`config.mk`:
```
export PLATFORM = ihp-sg13g2
export DESIGN_NAME = bus_arbiter_2m
export DESIGN_NICKNAME = d
export VERILOG_FILES = /design/src/rtl/bus_arbiter_2m_pkg.sv /design/src/rtl/arb_burst_cnt.sv /design/src/rtl/bus_arbiter_2m.sv
export SDC_FILE = /design/constraint.sdc
export NUM_CORES = 1
export LEC_CHECK = 0
export ABC_CLOCK_PERIOD_IN_PS = 900
export BUFFER_PORTS_ARGS = -buffer_cell sg13g2_buf_2
export CORE_AREA = 17 17 80 83
export DETAILED_ROUTE_END_ITERATION = 6
export DIE_AREA = 0 0 97 100
export PLACE_DENSITY = 0.32
export SLEW_MARGIN = 0
export SYNTH_ARGS = -nofsm -noshare
export SYNTH_HDL_FRONTEND = slang
export SYNTH_SLANG_ARGS = --single-unit
```
`constraint.sdc`:
```
create_clock -name clk -period 0.9 [get_ports clk]
set_input_delay 0.135 -clock clk [delete_from_list [all_inputs] [get_ports clk]]
set_output_delay 0.135 -clock clk [all_outputs]
set_load 0.03 [all_outputs]
```
`src/rtl/bus_arbiter_2m_pkg.sv`:
```
// bus_arbiter_2m_pkg: state and mux-select encodings shared by the
// two-master arbiter, the bus mux and the slave decoder.
package bus_arbiter_2m_pkg;

   typedef enum logic [1:0] {
      ST_IDLE = 2'b00,
      ST_GNT0 = 2'b01,
      ST_GNT1 = 2'b10
   } arb_state_e;

   typedef enum logic {
      OWN_M0 = 1'b0,
      OWN_M1 = 1'b1
   } owner_e;

   localparam logic [1:0] SEL_M0   = 2'b10;
   localparam logic [1:0] SEL_M1   = 2'b01;
   localparam logic [1:0] SEL_NONE = 2'b00;

   function automatic logic [1:0] sel_of(
      input logic g0,
      input logic g1
   );
      return {g0, g1};
   endfunction

endpackage

```
`src/rtl/arb_burst_cnt.sv`:
```
// arb_burst_cnt: saturating burst counter with synchronous clear;
// limit_o flags the last cycle an owner may keep a contested bus.
module arb_burst_cnt #(
   parameter int MAX_BURST = 8,
   parameter int CNT_W     = 4
) (
   input  logic clk,
   input  logic reset_n,
   input  logic clr_i,
   input  logic inc_i,
   output logic limit_o
);

   localparam bit LIMIT_EN = (MAX_BURST != 0);
   localparam int LIM_INT  = (MAX_BURST > 0) ? MAX_BURST - 1 : 0;
   localparam logic [CNT_W-1:0] LIMIT = CNT_W'(LIM_INT);

   logic [CNT_W-1:0] cnt_q;
   logic [CNT_W-1:0] cnt_d;

   always_comb begin
      cnt_d = cnt_q;
      if (clr_i) begin
         cnt_d = '0;
      end else if (inc_i && LIMIT_EN && (cnt_q != LIMIT)) begin
         cnt_d = cnt_q + 1'b1;
      end
   end

   always_ff @(posedge clk or negedge reset_n) begin
      if (!reset_n) begin
         cnt_q <= '0;
      end else begin
         cnt_q <= cnt_d;
      end
   end

   assign limit_o = LIMIT_EN && (cnt_q == LIMIT);

endmodule

```
`src/rtl/bus_arbiter_2m.sv`:
```
// bus_arbiter_2m: registered-grant round-robin arbiter for two masters.
// Define BUS_ARB_PARK_EN to park the idle bus on M0.
module bus_arbiter_2m
   import bus_arbiter_2m_pkg::*;
#(
   parameter int MAX_BURST = 8,
   parameter int CNT_W     = 4
) (
   input  logic       clk,
   input  logic       reset_n,
   input  logic       m0_req,
   input  logic       m1_req,
   output logic       m0_grant,
   output logic       m1_grant,
   output logic [1:0] sel,
   output logic       busy
);

`ifdef BUS_ARB_PARK_EN
   localparam bit PARK_EN = 1'b1;
`else
   localparam bit PARK_EN = 1'b0;
`endif

   arb_state_e state_q;
   arb_state_e state_d;
   owner_e     last_q;
   owner_e     last_d;
   logic       m0_grant_q;
   logic       m1_grant_q;
   logic       other_req;
   logic       cnt_clr;
   logic       cnt_inc;
   logic       at_limit;

   assign other_req = (state_q == ST_GNT1) ? m0_req : m1_req;

   always_comb begin
      state_d = state_q;
      last_d  = last_q;
      case (state_q)
         ST_IDLE: begin
            if (m0_req && m1_req) begin
               state_d = (last_q == OWN_M1) ? ST_GNT0 : ST_GNT1;
            end else if (m0_req) begin
               state_d = ST_GNT0;
            end else if (m1_req) begin
               state_d = ST_GNT1;
            end
         end
         ST_GNT0: begin
            if (!m0_req) begin
               state_d = m1_req ? ST_GNT1 : ST_IDLE;
            end else if (m1_req && at_limit) begin
               state_d = ST_GNT1;
            end
         end
         ST_GNT1: begin
            if (!m1_req) begin
               state_d = m0_req ? ST_GNT0 : ST_IDLE;
            end else if (m0_req && at_limit) begin
               state_d = ST_GNT0;
            end
         end
         default: state_d = ST_IDLE;
      endcase
      if (state_d != state_q) begin
         if (state_d == ST_GNT0) last_d = OWN_M0;
         if (state_d == ST_GNT1) last_d = OWN_M1;
      end
   end

   // Count only while the bus is contested; any handoff restarts it.
   assign cnt_inc = (state_q != ST_IDLE);
   assign cnt_clr = (state_d != state_q) || !other_req ||
                    (state_q == ST_IDLE);

   arb_burst_cnt #(
      .MAX_BURST (MAX_BURST),
      .CNT_W     (CNT_W)
   ) u_burst_cnt (
      .clk     (clk),
      .reset_n (reset_n),
      .clr_i   (cnt_clr),
      .inc_i   (cnt_inc),
      .limit_o (at_limit)
   );

   always_ff @(posedge clk or negedge reset_n) begin
      if (!reset_n) begin
         state_q    <= ST_IDLE;
         last_q     <= OWN_M1;
         m0_grant_q <= PARK_EN;
         m1_grant_q <= 1'b0;
      end else begin
         state_q    <= state_d;
         last_q     <= last_d;
         m0_grant_q <= (state_d == ST_GNT0) ||
                       (PARK_EN && (state_d == ST_IDLE));
         m1_grant_q <= (state_d == ST_GNT1);
      end
   end

   assign m0_grant = m0_grant_q;
   assign m1_grant = m1_grant_q;
   assign sel      = sel_of(m0_grant_q, m1_grant_q);
   assign busy     = ((state_q == ST_GNT0) && m0_req) ||
                     ((state_q == ST_GNT1) && m1_req);

endmodule
```
Yosys cells after proc, flatten, opt, wreduce, memory -nomap -nowiden
Cells that the tools add are included.

storage, ports and cells
  output and inout bits = 5
  register bits after elaboration = 9
  latch bits = 0
  bits in writable memories = 0
  memories = 0
  bits of input ports = 4
  logic and storage cells = 44
  bits in read-only memories = 0

operators by class
  div/mod/pow operators = 0
  equality and inequality tests = 7
  muxes and demuxes = 16
  magnitude comparators = 0
  shift operators = 0
  reductions and logical operators = 15
  bitwise operators = 0
  multiply operators = 0
  add/sub/neg operators = 1

operators by type and width
  cell                   number
  $mux W2                9
  $mux W4                2
  $logic_and A1 B1 Y1    6
  $pmux W2 S3            1
  $reduce_bool A2 Y1     3
  $add A4 B1 Y4 const B  1
  $eq A2 B1 Y1 const B   2
  $eq A2 B2 Y1 const B   2
  $eq A4 B3 Y1 const B   1
  $mux W1                4
  $ne A4 B3 Y1 const B   1
  $logic_or A1 B1 Y1     3
  $logic_not A2 Y1       1
  $ne A2 B2 Y1           1
  $reduce_and A2 Y1      1
  $logic_not A1 Y1       1

Depth between registers and ports, before layout
Gate-level depths: netlist of run 1.

  depth after elaboration = 9
  gate-level depth with buffers = 4
  depth with buffers taken out = 4

Modules after synthesis
From an unflattened synthesis of run 1, not the netlist that was laid out.

unflattened totals
  cell total of the unflattened synthesis = 55
  area total of the unflattened synthesis = 883.6 um2

modules (own cells, without submodules)
  module          sequential area each (um2)  cells an instance  times used  area each (um2)
  bus_arbiter_2m  147.0                       33                 1           491.7
  arb_burst_cnt   196.0                       22                 1           391.9

Least setup slack after synthesis of run 1
No wires, ideal clock.

  kind = register to output
  start point = register state_q[0]
  end point = output port busy
  path buffers = 1
  cell stages (with the launch flop) = 5
  slack = 46 ps
  data required time = 765 ps
  data arrival time = 719 ps
  path through = dfrbpq_1 -> buf_4 -> inv_1 -> nand2_1 -> o21ai_1

on the way
  longest elaborated chain between the ends = 3
  elaborated cells between the ends (all ways) = 5
  classes of those cells = 2 x eq/ne; 3 x reduce/logical

RTL lines
  element                                       line                                          RTL
  start: declaration                            bus_arbiter_2m.sv:25                          arb_state_e state_q;
  start signal: assignment                      bus_arbiter_2m.sv:96                          state_q <= state_d;
  $eq A2 B1 Y1 or $eq A2 B2 Y1 (tied branches)  bus_arbiter_2m.sv:107, bus_arbiter_2m.sv:108
  $logic_and A1 B1 Y1 (on tied branches)        bus_arbiter_2m.sv:107, bus_arbiter_2m.sv:108
  $logic_or A1 B1 Y1 *                          bus_arbiter_2m.sv:107                         assign busy = ((state_q == ST_GNT0) && m0_req) ||
  end: declaration                              bus_arbiter_2m.sv:16                          output logic busy

Every way passes the cells marked *; elsewhere a longest branch is shown, timed or not.

Worst setup path after layout of run 1
  start point = register u_burst_cnt.cnt_q[2]
  end point = register state_q[0]

on the way
  longest elaborated chain between the ends = 5
  elaborated cells between the ends (all ways) = 8
  classes of those cells = 1 x eq/ne; 5 x mux; 2 x reduce/logical

RTL lines
  element                                 line                                        RTL
  start: declaration                      arb_burst_cnt.sv:18                         logic [CNT_W-1:0] cnt_q;
  start signal: assignment                arb_burst_cnt.sv:34                         cnt_q <= cnt_d;
  $eq A4 B3 Y1 *                          arb_burst_cnt.sv:38                         assign limit_o = LIMIT_EN && (cnt_q == LIMIT);
  $logic_and A1 B1 Y1 (on tied branches)  bus_arbiter_2m.sv:61, bus_arbiter_2m.sv:54
  $mux W2 (on tied branches)              bus_arbiter_2m.sv:61, bus_arbiter_2m.sv:54
  $mux W2 (on tied branches)              bus_arbiter_2m.sv:59, bus_arbiter_2m.sv:52
  $pmux W2 S3 *                           bus_arbiter_2m.sv:41                        case (state_q)
  via state_d[0]                          bus_arbiter_2m.sv:26                        arb_state_e state_d;

Mark *: on every way through the listed nets, which the timed path passes. The rest lies on a longest branch.
A chain may end at the register's enable or synchronous reset.

==> impl_metrics.env, run 1 <==
export IMPL_run_status="finished, final reports clean"
export IMPL_synth_ff_type="dfrbpq_1"
export IMPL_clockBufferDepth=2
export IMPL_tightest_slew_ns=0.186
export IMPL_yosys_cell_types_count=19
export IMPL_initial_core_util=0.191
export IMPL_via_count=350
export IMPL_routed_via_density=5.65
export IMPL_maxCapViolCount=0
export IMPL_synthTopCellsByArea="dfrbpq_1 48%, nand3_1 10%, nor2_1 6.0%, and4_1 4.0%, nand2_1 4.0%"
export IMPL_numCtsBuffers=3
export IMPL_grt_usage=0.0246
export IMPL_dieWidth_um=97
export IMPL_setup_viol_count_final=0
export IMPL_fin_util=0.227
export IMPL_insertion_delay_ns=0.15
export IMPL_required_ns=0.94
export IMPL_tap_cell_count=0
export IMPL_drive_gt1_frac=0.290
export IMPL_metal2_length_um=775
export IMPL_final_max_slew_violation_count=0
export IMPL_fillCellCount=283
export IMPL_layout_nets=67
export IMPL_ant_nets=0
export IMPL_path_cells="nand3_1, or2_1, nand3_1, and4_1"
export IMPL_fp_coreArea_um2=3770
export IMPL_yosysWarnings=1
export IMPL_yosysSeqAreaShare=0.476
export IMPL_ys_seq_elements=7
export IMPL_htree_levels=1
export IMPL_syn_nets=51
export IMPL_cts_tree="built"
export IMPL_min_period_ns=0.839
export IMPL_dr_wl_metal3_um=678
export IMPL_synth_top_area_frac=0.476
export IMPL_clk_pin_slew_worst_paths_ns=0.05
export IMPL_grt_ovfl_total=0
export IMPL_drt_wl_total_um=1450
export IMPL_max_stage_delay_ns=0.20
export IMPL_wl_metal4_um=0
export IMPL_p_leak_nw=182
export IMPL_r2r_setup_slack_ns=0.06
export IMPL_diodes=0
export IMPL_grt_pass1_wl_um=2370
export IMPL_drc=0
export IMPL_finalWeightedCongestion=0.440
export IMPL_cp_slowest_cell="dfrbpq_2"
export IMPL_worst_path_most_repeated_cell="nand3_1"
export IMPL_rsz0062_at_grt="true"
export IMPL_ios=9
export IMPL_cp_max_fo=4
export IMPL_hpwl_um=1090
export IMPL_syn_inst=47
export IMPL_critical_path_class="register to register"
export IMPL_rows=16
export IMPL_syn_avg_cell_area_um2=15.3
export IMPL_period_share=0.932
export IMPL_fin_skew_ns=0.000777
export IMPL_die_area_um2=9700
export IMPL_routedWlPerCell_um=23.4
export IMPL_mostFrequentLayoutCell="buf_2"
export IMPL_antenna_found_initial=0
export IMPL_p_per_area_nw_per_um2=961
export IMPL_max_clock_freq_mhz=1190
export IMPL_yosysTopAreaCell="dfrbpq_1"
export IMPL_portBuffers=8
export IMPL_clock_sink_count=7
export IMPL_die_height_um=100
export IMPL_slew_headroom=0.926
export IMPL_p_total_mw=0.823
export IMPL_end_kind="register"
export IMPL_ir_worst_vdd_uv=2920
export IMPL_syn_to_final_growth_pct=18.9
export IMPL_drt_iter0_drc=37
export IMPL_final_cell_mix="12 x buf_2, 8 x nand3_1, 6 x nor2_1"
export IMPL_critPathArrivalTime_ns=0.88
export IMPL_holdWs_ns=0.228
export IMPL_grt_pass1_vias=368
export IMPL_hold_viol=0
export IMPL_clk_root_buffer_cell="buf_2"
export IMPL_hold_class="input pin to asynchronous set/reset pin"
export IMPL_grt_max_degree=9
export IMPL_start_kind="register"
export IMPL_syn_area_um2=720
export IMPL_drv_fanout=0
export IMPL_dr_pass1_iters=3
per-stage QoR:
step | setup WS [ns] | setup TNS, ns | instance area, um2 | instances
CTS | 0.0213 | 0 | 820 | 59
finish | 0.0608 | 0 | 856 | 62
global route | -0.00295 | -0.00295 | 856 | 62
global placement | 0.0597 | 0 | 793 | 56
detailed placement | 0.0503 | 0 | 793 | 56
floorplan | 0.0458 | 0 | 720 | 47
worst max-delay path: cells and delay by family (launching register included):
kind	cells	cell delay, ns
flops	1	0.20
simple gates	4	0.52
synthesized netlist by cell type (all sizes together), types with 2 or more instances:
| library cell | number |
|---|---|
| nor2 | 6 |
| inv | 2 |
| o21ai | 2 |
| dfrbpq | 7 |
| xor2 | 2 |
| and4 | 2 |
| nand3 | 8 |
| buf | 3 |
| and2 | 2 |
| nand2 | 4 |
| nand2b | 2 |
layer usage:
metal,GRT usage,share of wire,vias up
Metal2,0.0661,0.53,156
Metal1,-,-,194
Metal5,0,0,-
Metal4,0,0,0
Metal3,0.0368,0.47,0
final timing paths:
kind	to	cells past startpoint	startpoint
max	state_q[0]	4	u_burst_cnt.cnt_q[2]
min	m1_grant	1	reset_n
max reg2reg	state_q[0]	4	u_burst_cnt.cnt_q[2]
min in group clk	u_burst_cnt.cnt_q[0]	3	m1_req
max in group asynchronous	u_burst_cnt.cnt_q[1]	1	reset_n
min reg2reg	u_burst_cnt.cnt_q[3]	2	u_burst_cnt.cnt_q[3]
kinds of logic after synthesis:
group / after synthesis / synth area share
flops: 7 / 0.476
xor+xnor: 3 / 0.0605
simple gates: 29 / 0.370
compound gates: 3 / 0.0378
buf+inv: 5 / 0.0554
power breakdown:
part,switching (mW),internal (mW)
registers,0.0243,0.471
clock network,0.0774,0.0692
logic,0.104,0.0781
what timing repair did:
action,4_1_cts,5_1_grt
gates resized for setup,1,6
pin swaps,0,3
gates cloned,0,0
hold endpoints to repair,0,0
hold buffers,0,0
setup endpoints to repair,1,6
setup buffers,0,3
sequential cells by signal, summed over array words and instances (netlist names):
register / cells
u_burst_cnt.cnt_q: 4
m1_grant: 1
last_q: 1
state_q: 1
cell type report:
| type | count | area [um2] | share of cell area |
|---|---|---|---|
| flip-flops and latches | 7 | 352 | 0.411 |
| clock inverters | 1 | 5.44 | 0.00636 |
| clock buffers | 3 | 27.2 | 0.0318 |
| multi-input cells | 35 | 343 | 0.400 |
| repair buffers | 14 | 118 | 0.138 |
| inverters | 2 | 10.9 | 0.0127 |
Note: power is estimated with default switching activity, not from simulation.
==> inputs of run 2 (changes only) <==
--- a/config.mk
+++ b/config.mk
@@ -10,7 +10,9 @@
 export CORE_AREA = 17 17 80 83
 export DETAILED_ROUTE_END_ITERATION = 6
 export DIE_AREA = 0 0 97 100
+export GPL_TIMING_DRIVEN = 0
 export PLACE_DENSITY = 0.32
+export REMOVE_ABC_BUFFERS = 1
 export SLEW_MARGIN = 0
 export SYNTH_ARGS = -nofsm -noshare
 export SYNTH_HDL_FRONTEND = slang
==> run 2 against run 1 <==
  * Cell area grew 7.0%
  * Clock skew grew 0.0018 ns
  * Sequential power down 0.8%
  * Critical path type is now register to output port
  * Critical endpoint is now busy
  * Largest cell class unchanged
  * Highest routed layer is now Metal4
==> impl_metrics.env, run 2 (synthesis gave the netlist of run 1 again) <==
export IMPL_run_status="finished, final reports clean"
export IMPL_hold_class="input pin to asynchronous set/reset pin"
export IMPL_max_clock_freq_mhz=1170
export IMPL_finalWeightedCongestion=0.474
export IMPL_p_per_area_nw_per_um2=933
export IMPL_rows=16
export IMPL_via_count=366
export IMPL_clockBufferDepth=2
export IMPL_final_max_slew_violation_count=0
export IMPL_die_area_um2=9700
export IMPL_numCtsBuffers=3
export IMPL_clock_power_share=0.164
export IMPL_ir_worst_vdd_uv=2660
export IMPL_pwr_share_seq=0.574
export IMPL_fillCellCount=283
export IMPL_drive_gt1_frac=0.292
export IMPL_top_register="u_burst_cnt.cnt_q"
export IMPL_portBuffers=8
export IMPL_antenna_found_initial=0
export IMPL_final_cell_mix="11 x buf_2, 8 x nand3_1, 6 x nor2_1, 6 x buf_1, 4 x dfrbpq_1"
export IMPL_mostFrequentLayoutCell="buf_2"
export IMPL_period_share=0.948
export IMPL_cp_max_fo=8
export IMPL_tightest_slew_ns=0.131
export IMPL_maxCapViolCount=0
export IMPL_r2r_setup_slack_ns=0.07
export IMPL_insertion_delay_ns=0.15
export IMPL_grt_pass1_vias=405
export IMPL_min_period_ns=0.853
export IMPL_grt_usage=0.0237
export IMPL_tns_ns=0
export IMPL_htree_levels=1
export IMPL_drt_iter0_drc=23
export IMPL_layout_nets=70
export IMPL_drc=0
export IMPL_diodes=0
export IMPL_holdWs_ns=0.226
export IMPL_cts_tree="built"
export IMPL_clock_sink_count=7
export IMPL_slew_headroom=0.948
export IMPL_syn_to_final_growth_pct=27.2
export IMPL_power_switching_mw=0.206
export IMPL_start_kind="register"
export IMPL_routed_via_density=5.63
export IMPL_clk_root_buffer_cell="buf_2"
export IMPL_critPathArrivalTime_ns=0.72
export IMPL_comb_power_share=0.262
export IMPL_p_int_mw=0.649
export IMPL_dr_pass1_iters=3
export IMPL_grt_pass1_wl_um=2340
export IMPL_hold_viol=0
export IMPL_routedWlPerCell_um=21.7
export IMPL_largest_register_ffs=4
export IMPL_rsz0062_at_grt="true"
export IMPL_p_leak_nw=180
export IMPL_dieWidth_um=97
export IMPL_required_ns=0.76
export IMPL_power_switching_share=0.241
export IMPL_worst_slack_ns=0.0472
export IMPL_tap_cell_count=0
export IMPL_hpwl_um=1040
export IMPL_setup_viol_count_final=0
export IMPL_die_height_um=100
export IMPL_clk_pin_slew_worst_paths_ns=0.05
export IMPL_fp_coreArea_um2=3770
export IMPL_initial_core_util=0.191
export IMPL_grt_max_degree=9
export IMPL_ios=9
export IMPL_ant_nets=0
export IMPL_drt_wl_total_um=1410
export IMPL_drv_fanout=0
export IMPL_dp_slack_ns=0.0160
export IMPL_grt_ovfl_total=0
export IMPL_fin_skew_ns=0.00257
export IMPL_critical_path_class="register to output port"
export IMPL_end_kind="output port"
==> run 2: timing repair <==
action / CTS / global route
hold buffers: 0 / 0
setup buffers: 1 / 6
setup endpoints to repair: 2 / 4
pin swaps: 0 / 3
resized for setup: 6 / 6
==> run 2: path summary, 6_finish.rpt <==
path | depth (start not counted) | from | to
setup / recovery | 4 | m1_grant | busy
hold / removal | 1 | reset_n | u_burst_cnt.cnt_q[0]
setup reg to reg | 4 | u_burst_cnt.cnt_q[1] | state_q[0]
hold reg to reg | 1 | u_burst_cnt.cnt_q[0] | u_burst_cnt.cnt_q[0]
max in group asynchronous | 1 | reset_n | state_q[0]
min in group clk | 3 | m1_req | m1_grant
==> run 2: critical path, cell delays in order, from the launching register on <==
cell	delay (ns)
dfrbpq_2	0.20
buf_8	0.09
nand3b_1	0.10
o21ai_1	0.05
buf_2	0.13
==> run 2: power by group through the flow <==
| stage | Clock (mW) | Sequential [mW] | Combinational (mW) |
|---|---|---|---|
| 2_1_floorplan | 0 | 0.526 | 0.0736 |
| 3_3_place_gp | 0 | 0.510 | 0.150 |
| 3_5_place_dp | 0 | 0.493 | 0.172 |
| 4_1_cts | 0.146 | 0.489 | 0.188 |
| 5_1_grt | 0.165 | 0.496 | 0.246 |
| 6_report | 0.140 | 0.491 | 0.224 |
==> run 2: cell type report <==
class	instances	area [um2]	area share
clock buffers	3	27.2	0.0297
clock inverters	1	5.44	0.00594
inverters	2	16.3	0.0178
multi-input cells	35	341	0.372
flip-flops and latches	7	348	0.380
repair buffers	17	178	0.194
==> run 2: through the flow <==
stage	total power, mW	utilization	instance area (um2)	instances
floorplan	0.600	-	691	44
global placement	0.660	0.202	764	52
detailed placement	0.665	0.206	778	54
CTS	0.823	0.222	836	59
global route	0.907	0.243	916	65
finish	0.855	0.243	916	65
==> run 2: routing by layer <==
metal,wire (um),up-vias,global-route usage
Metal5,0,-,0
Metal4,5,0,0
Metal3,740,2,0.0410
Metal2,665,163,0.0559
Metal1,-,201,-
==> inputs of run 3 (changes only) <==
--- a/config.mk
+++ b/config.mk
@@ -7,11 +7,13 @@
 export LEC_CHECK = 0
 export ABC_CLOCK_PERIOD_IN_PS = 900
 export BUFFER_PORTS_ARGS = -buffer_cell sg13g2_buf_2
+export CELL_PAD_IN_SITES_DETAIL_PLACEMENT = 0
+export CELL_PAD_IN_SITES_GLOBAL_PLACEMENT = 1
 export CORE_AREA = 17 17 80 83
 export DETAILED_ROUTE_END_ITERATION = 6
 export DIE_AREA = 0 0 97 100
 export GPL_TIMING_DRIVEN = 0
-export PLACE_DENSITY = 0.32
+export PLACE_DENSITY = 0.39
 export REMOVE_ABC_BUFFERS = 1
 export SLEW_MARGIN = 0
 export SYNTH_ARGS = -nofsm -noshare
==> constraint.sdc (replaced) <==
create_clock -name clk -period 0.9 [get_ports clk]
set_input_delay 0.09 -clock clk [delete_from_list [all_inputs] [get_ports clk]]
set_output_delay 0.09 -clock clk [all_outputs]
set_load 0.05 [all_outputs]
==> run 3 against run 2 <==
  * Largest cell class unchanged
  * Clock skew barely moved
  * Routed wire length fell by 1.8%
  * Non-clock buffer count fell by 3
  * Critical path depth rose by 1
  * Sequential share of layout area rose by 0.89 points
  * Setup slack got worse by 0.0029 ns
  * Core utilization fell by 0.43 points
  * Critical endpoint unchanged
  * Cell area fell by 1.8%
==> impl_metrics.env, run 3 (synthesis gave the netlist of run 1 again) <==
export IMPL_reg2reg_depth=4
export IMPL_tap_cell_count=0
export IMPL_seqCellArea_um2=350
export IMPL_r2r_start="u_burst_cnt.cnt_q[1]"
export IMPL_cts_tree="built"
export IMPL_worst_path_buf_inv=3
export IMPL_mostFrequentLayoutCell="buf_2"
export IMPL_fin_skew_ns=0.00302
export IMPL_htree_levels=1
export IMPL_p_total_mw=0.873
export IMPL_fillCellCount=270
export IMPL_routed_via_density=5.82
export IMPL_grt_pass1_vias=387
export IMPL_slew_headroom=0.948
export IMPL_dr_pass1_iters=2
export IMPL_grt_max_degree=9
export IMPL_clk_pin_slew_worst_paths_ns=0.05
export IMPL_r2r_setup_slack_ns=0.08
export IMPL_dieWidth_um=97
export IMPL_drive_gt1_frac=0.323
export IMPL_critical_path_class="register to output port"
export IMPL_maxCapViolCount=0
export IMPL_end_kind="output port"
export IMPL_hpwl_um=1010
export IMPL_die_height_um=100
export IMPL_dp_slack_ns=-0.0410
export IMPL_largest_register_ffs=4
export IMPL_drc=0
export IMPL_run_status="finished, final reports clean"
export IMPL_hold_class="input pin to asynchronous set/reset pin"
export IMPL_finalWeightedCongestion=0.491
export IMPL_top_register="u_burst_cnt.cnt_q"
export IMPL_path_delay_family="buffers and inverters"
export IMPL_fp_coreArea_um2=3770
export IMPL_final_cell_mix="10 x buf_2, 8 x nand3_1, 5 x nor2_1"
export IMPL_insertion_delay_ns=0.15
export IMPL_cp_max_fo=8
export IMPL_critical_path_depth=5
export IMPL_p_per_area_nw_per_um2=970
export IMPL_rows=16
export IMPL_critPathArrivalTime_ns=0.77
export IMPL_required_ns=0.81
export IMPL_grt_usage=0.0236
export IMPL_numCtsBuffers=3
export IMPL_diodes=0
export IMPL_clock_sink_count=7
export IMPL_drv_fanout=0
export IMPL_final_max_slew_violation_count=0
export IMPL_antenna_found_initial=0
export IMPL_clk_root_buffer_cell="buf_2"
export IMPL_setup_viol_count_final=0
export IMPL_die_area_um2=9700
export IMPL_layout_nets=67
export IMPL_grt_pass1_wl_um=2290
export IMPL_r2r_end="state_q[0]"
export IMPL_routedWlPerCell_um=22.3
export IMPL_ios=9
export IMPL_drt_iter0_drc=44
export IMPL_period_share=0.951
export IMPL_tightest_slew_ns=0.131
export IMPL_multi_input_area_um2=345
export IMPL_start_kind="register"
export IMPL_max_clock_freq_mhz=1170
export IMPL_grt_ovfl_total=0
export IMPL_initial_core_util=0.191
export IMPL_syn_to_final_growth_pct=24.9
export IMPL_hold_viol=0
export IMPL_drt_wl_total_um=1390
export IMPL_via_count=361
export IMPL_ant_nets=0
export IMPL_path_cells="buf_8, inv_1, nand2_2, o21ai_1, buf_4"
export IMPL_cts_hold_buf=0
export IMPL_ir_worst_vdd_uv=3470
export IMPL_max_stage_delay_ns=0.20
export IMPL_clockBufferDepth=2
export IMPL_portBuffers=8
export IMPL_worst_slack_ns=0.0442
export IMPL_cp_slowest_cell="dfrbpq_2"
export IMPL_p_leak_nw=183
export IMPL_min_period_ns=0.856
## run 3: cell types whose count changed in the layout (fill, tap and decap cells not counted), sizes merged
| cell | change |
|---|---|
| buf | -3 |
## run 3: report_power, final
| group | internal, mW | total [mW] | switching, mW |
|---|---|---|---|
| clock | 0.0691 | 0.140 | 0.0712 |
| combinational | 0.105 | 0.240 | 0.135 |
| sequential | 0.471 | 0.493 | 0.0227 |
| total | 0.645 | 0.873 | 0.229 |
## run 3: timing repair
item                       in CTS  in global routing
hold endpoints to repair        0                  0
setup buffers                   0                  4
pin swaps                       0                  4
setup endpoints to repair       5                  8
resized for setup               6                  7
## run 3: layout make-up
| type | count | area share |
|---|---|---|
| timing repair buffer | 14 | 0.179 |
| multi-input combinational | 35 | 0.383 |
| sequential | 7 | 0.389 |
| inverter | 2 | 0.0121 |
| clock buffer | 3 | 0.0302 |
| clock inverter | 1 | 0.00605 |
## run 3: worst max path at each step
stage,from,endpoint
after detailed placement,state_q[0],u_burst_cnt.cnt_q[2]
after global placement,u_burst_cnt.cnt_q[0],last_q
final,state_q[0],busy
after floorplan,m1_grant,busy
after CTS,m1_grant,busy
after global routing,state_q[0],busy
## run 3: routing by layer
metal   wire, um  vias to the layer above  global-route usage
Metal5         0                        -                   0
Metal4         0                        0                   0
Metal3       744                        0              0.0403
Metal2       640                      168              0.0565
Metal1         -                      193                   -
## run 3: stage by stage
step                hold WS (ns)   TNS, ns  std cells   util  instance area (um2)
floorplan                  0.187     -1.19         44      -                  691
global placement           0.299  -0.00709         52  0.202                  764
detailed placement         0.294    -0.146         54  0.206                  778
CTS                        0.184         0         58  0.221                  833
global route               0.174  -0.00878         62  0.238                  900
finish                     0.188         0         62  0.238                  900
## run 3: worst register-to-register path: stages, from the launching register on
cell	delay, ns
dfrbpq_2	0.20
nand3_1	0.13
or2_1	0.17
nand3_1	0.06
and4_1	0.15
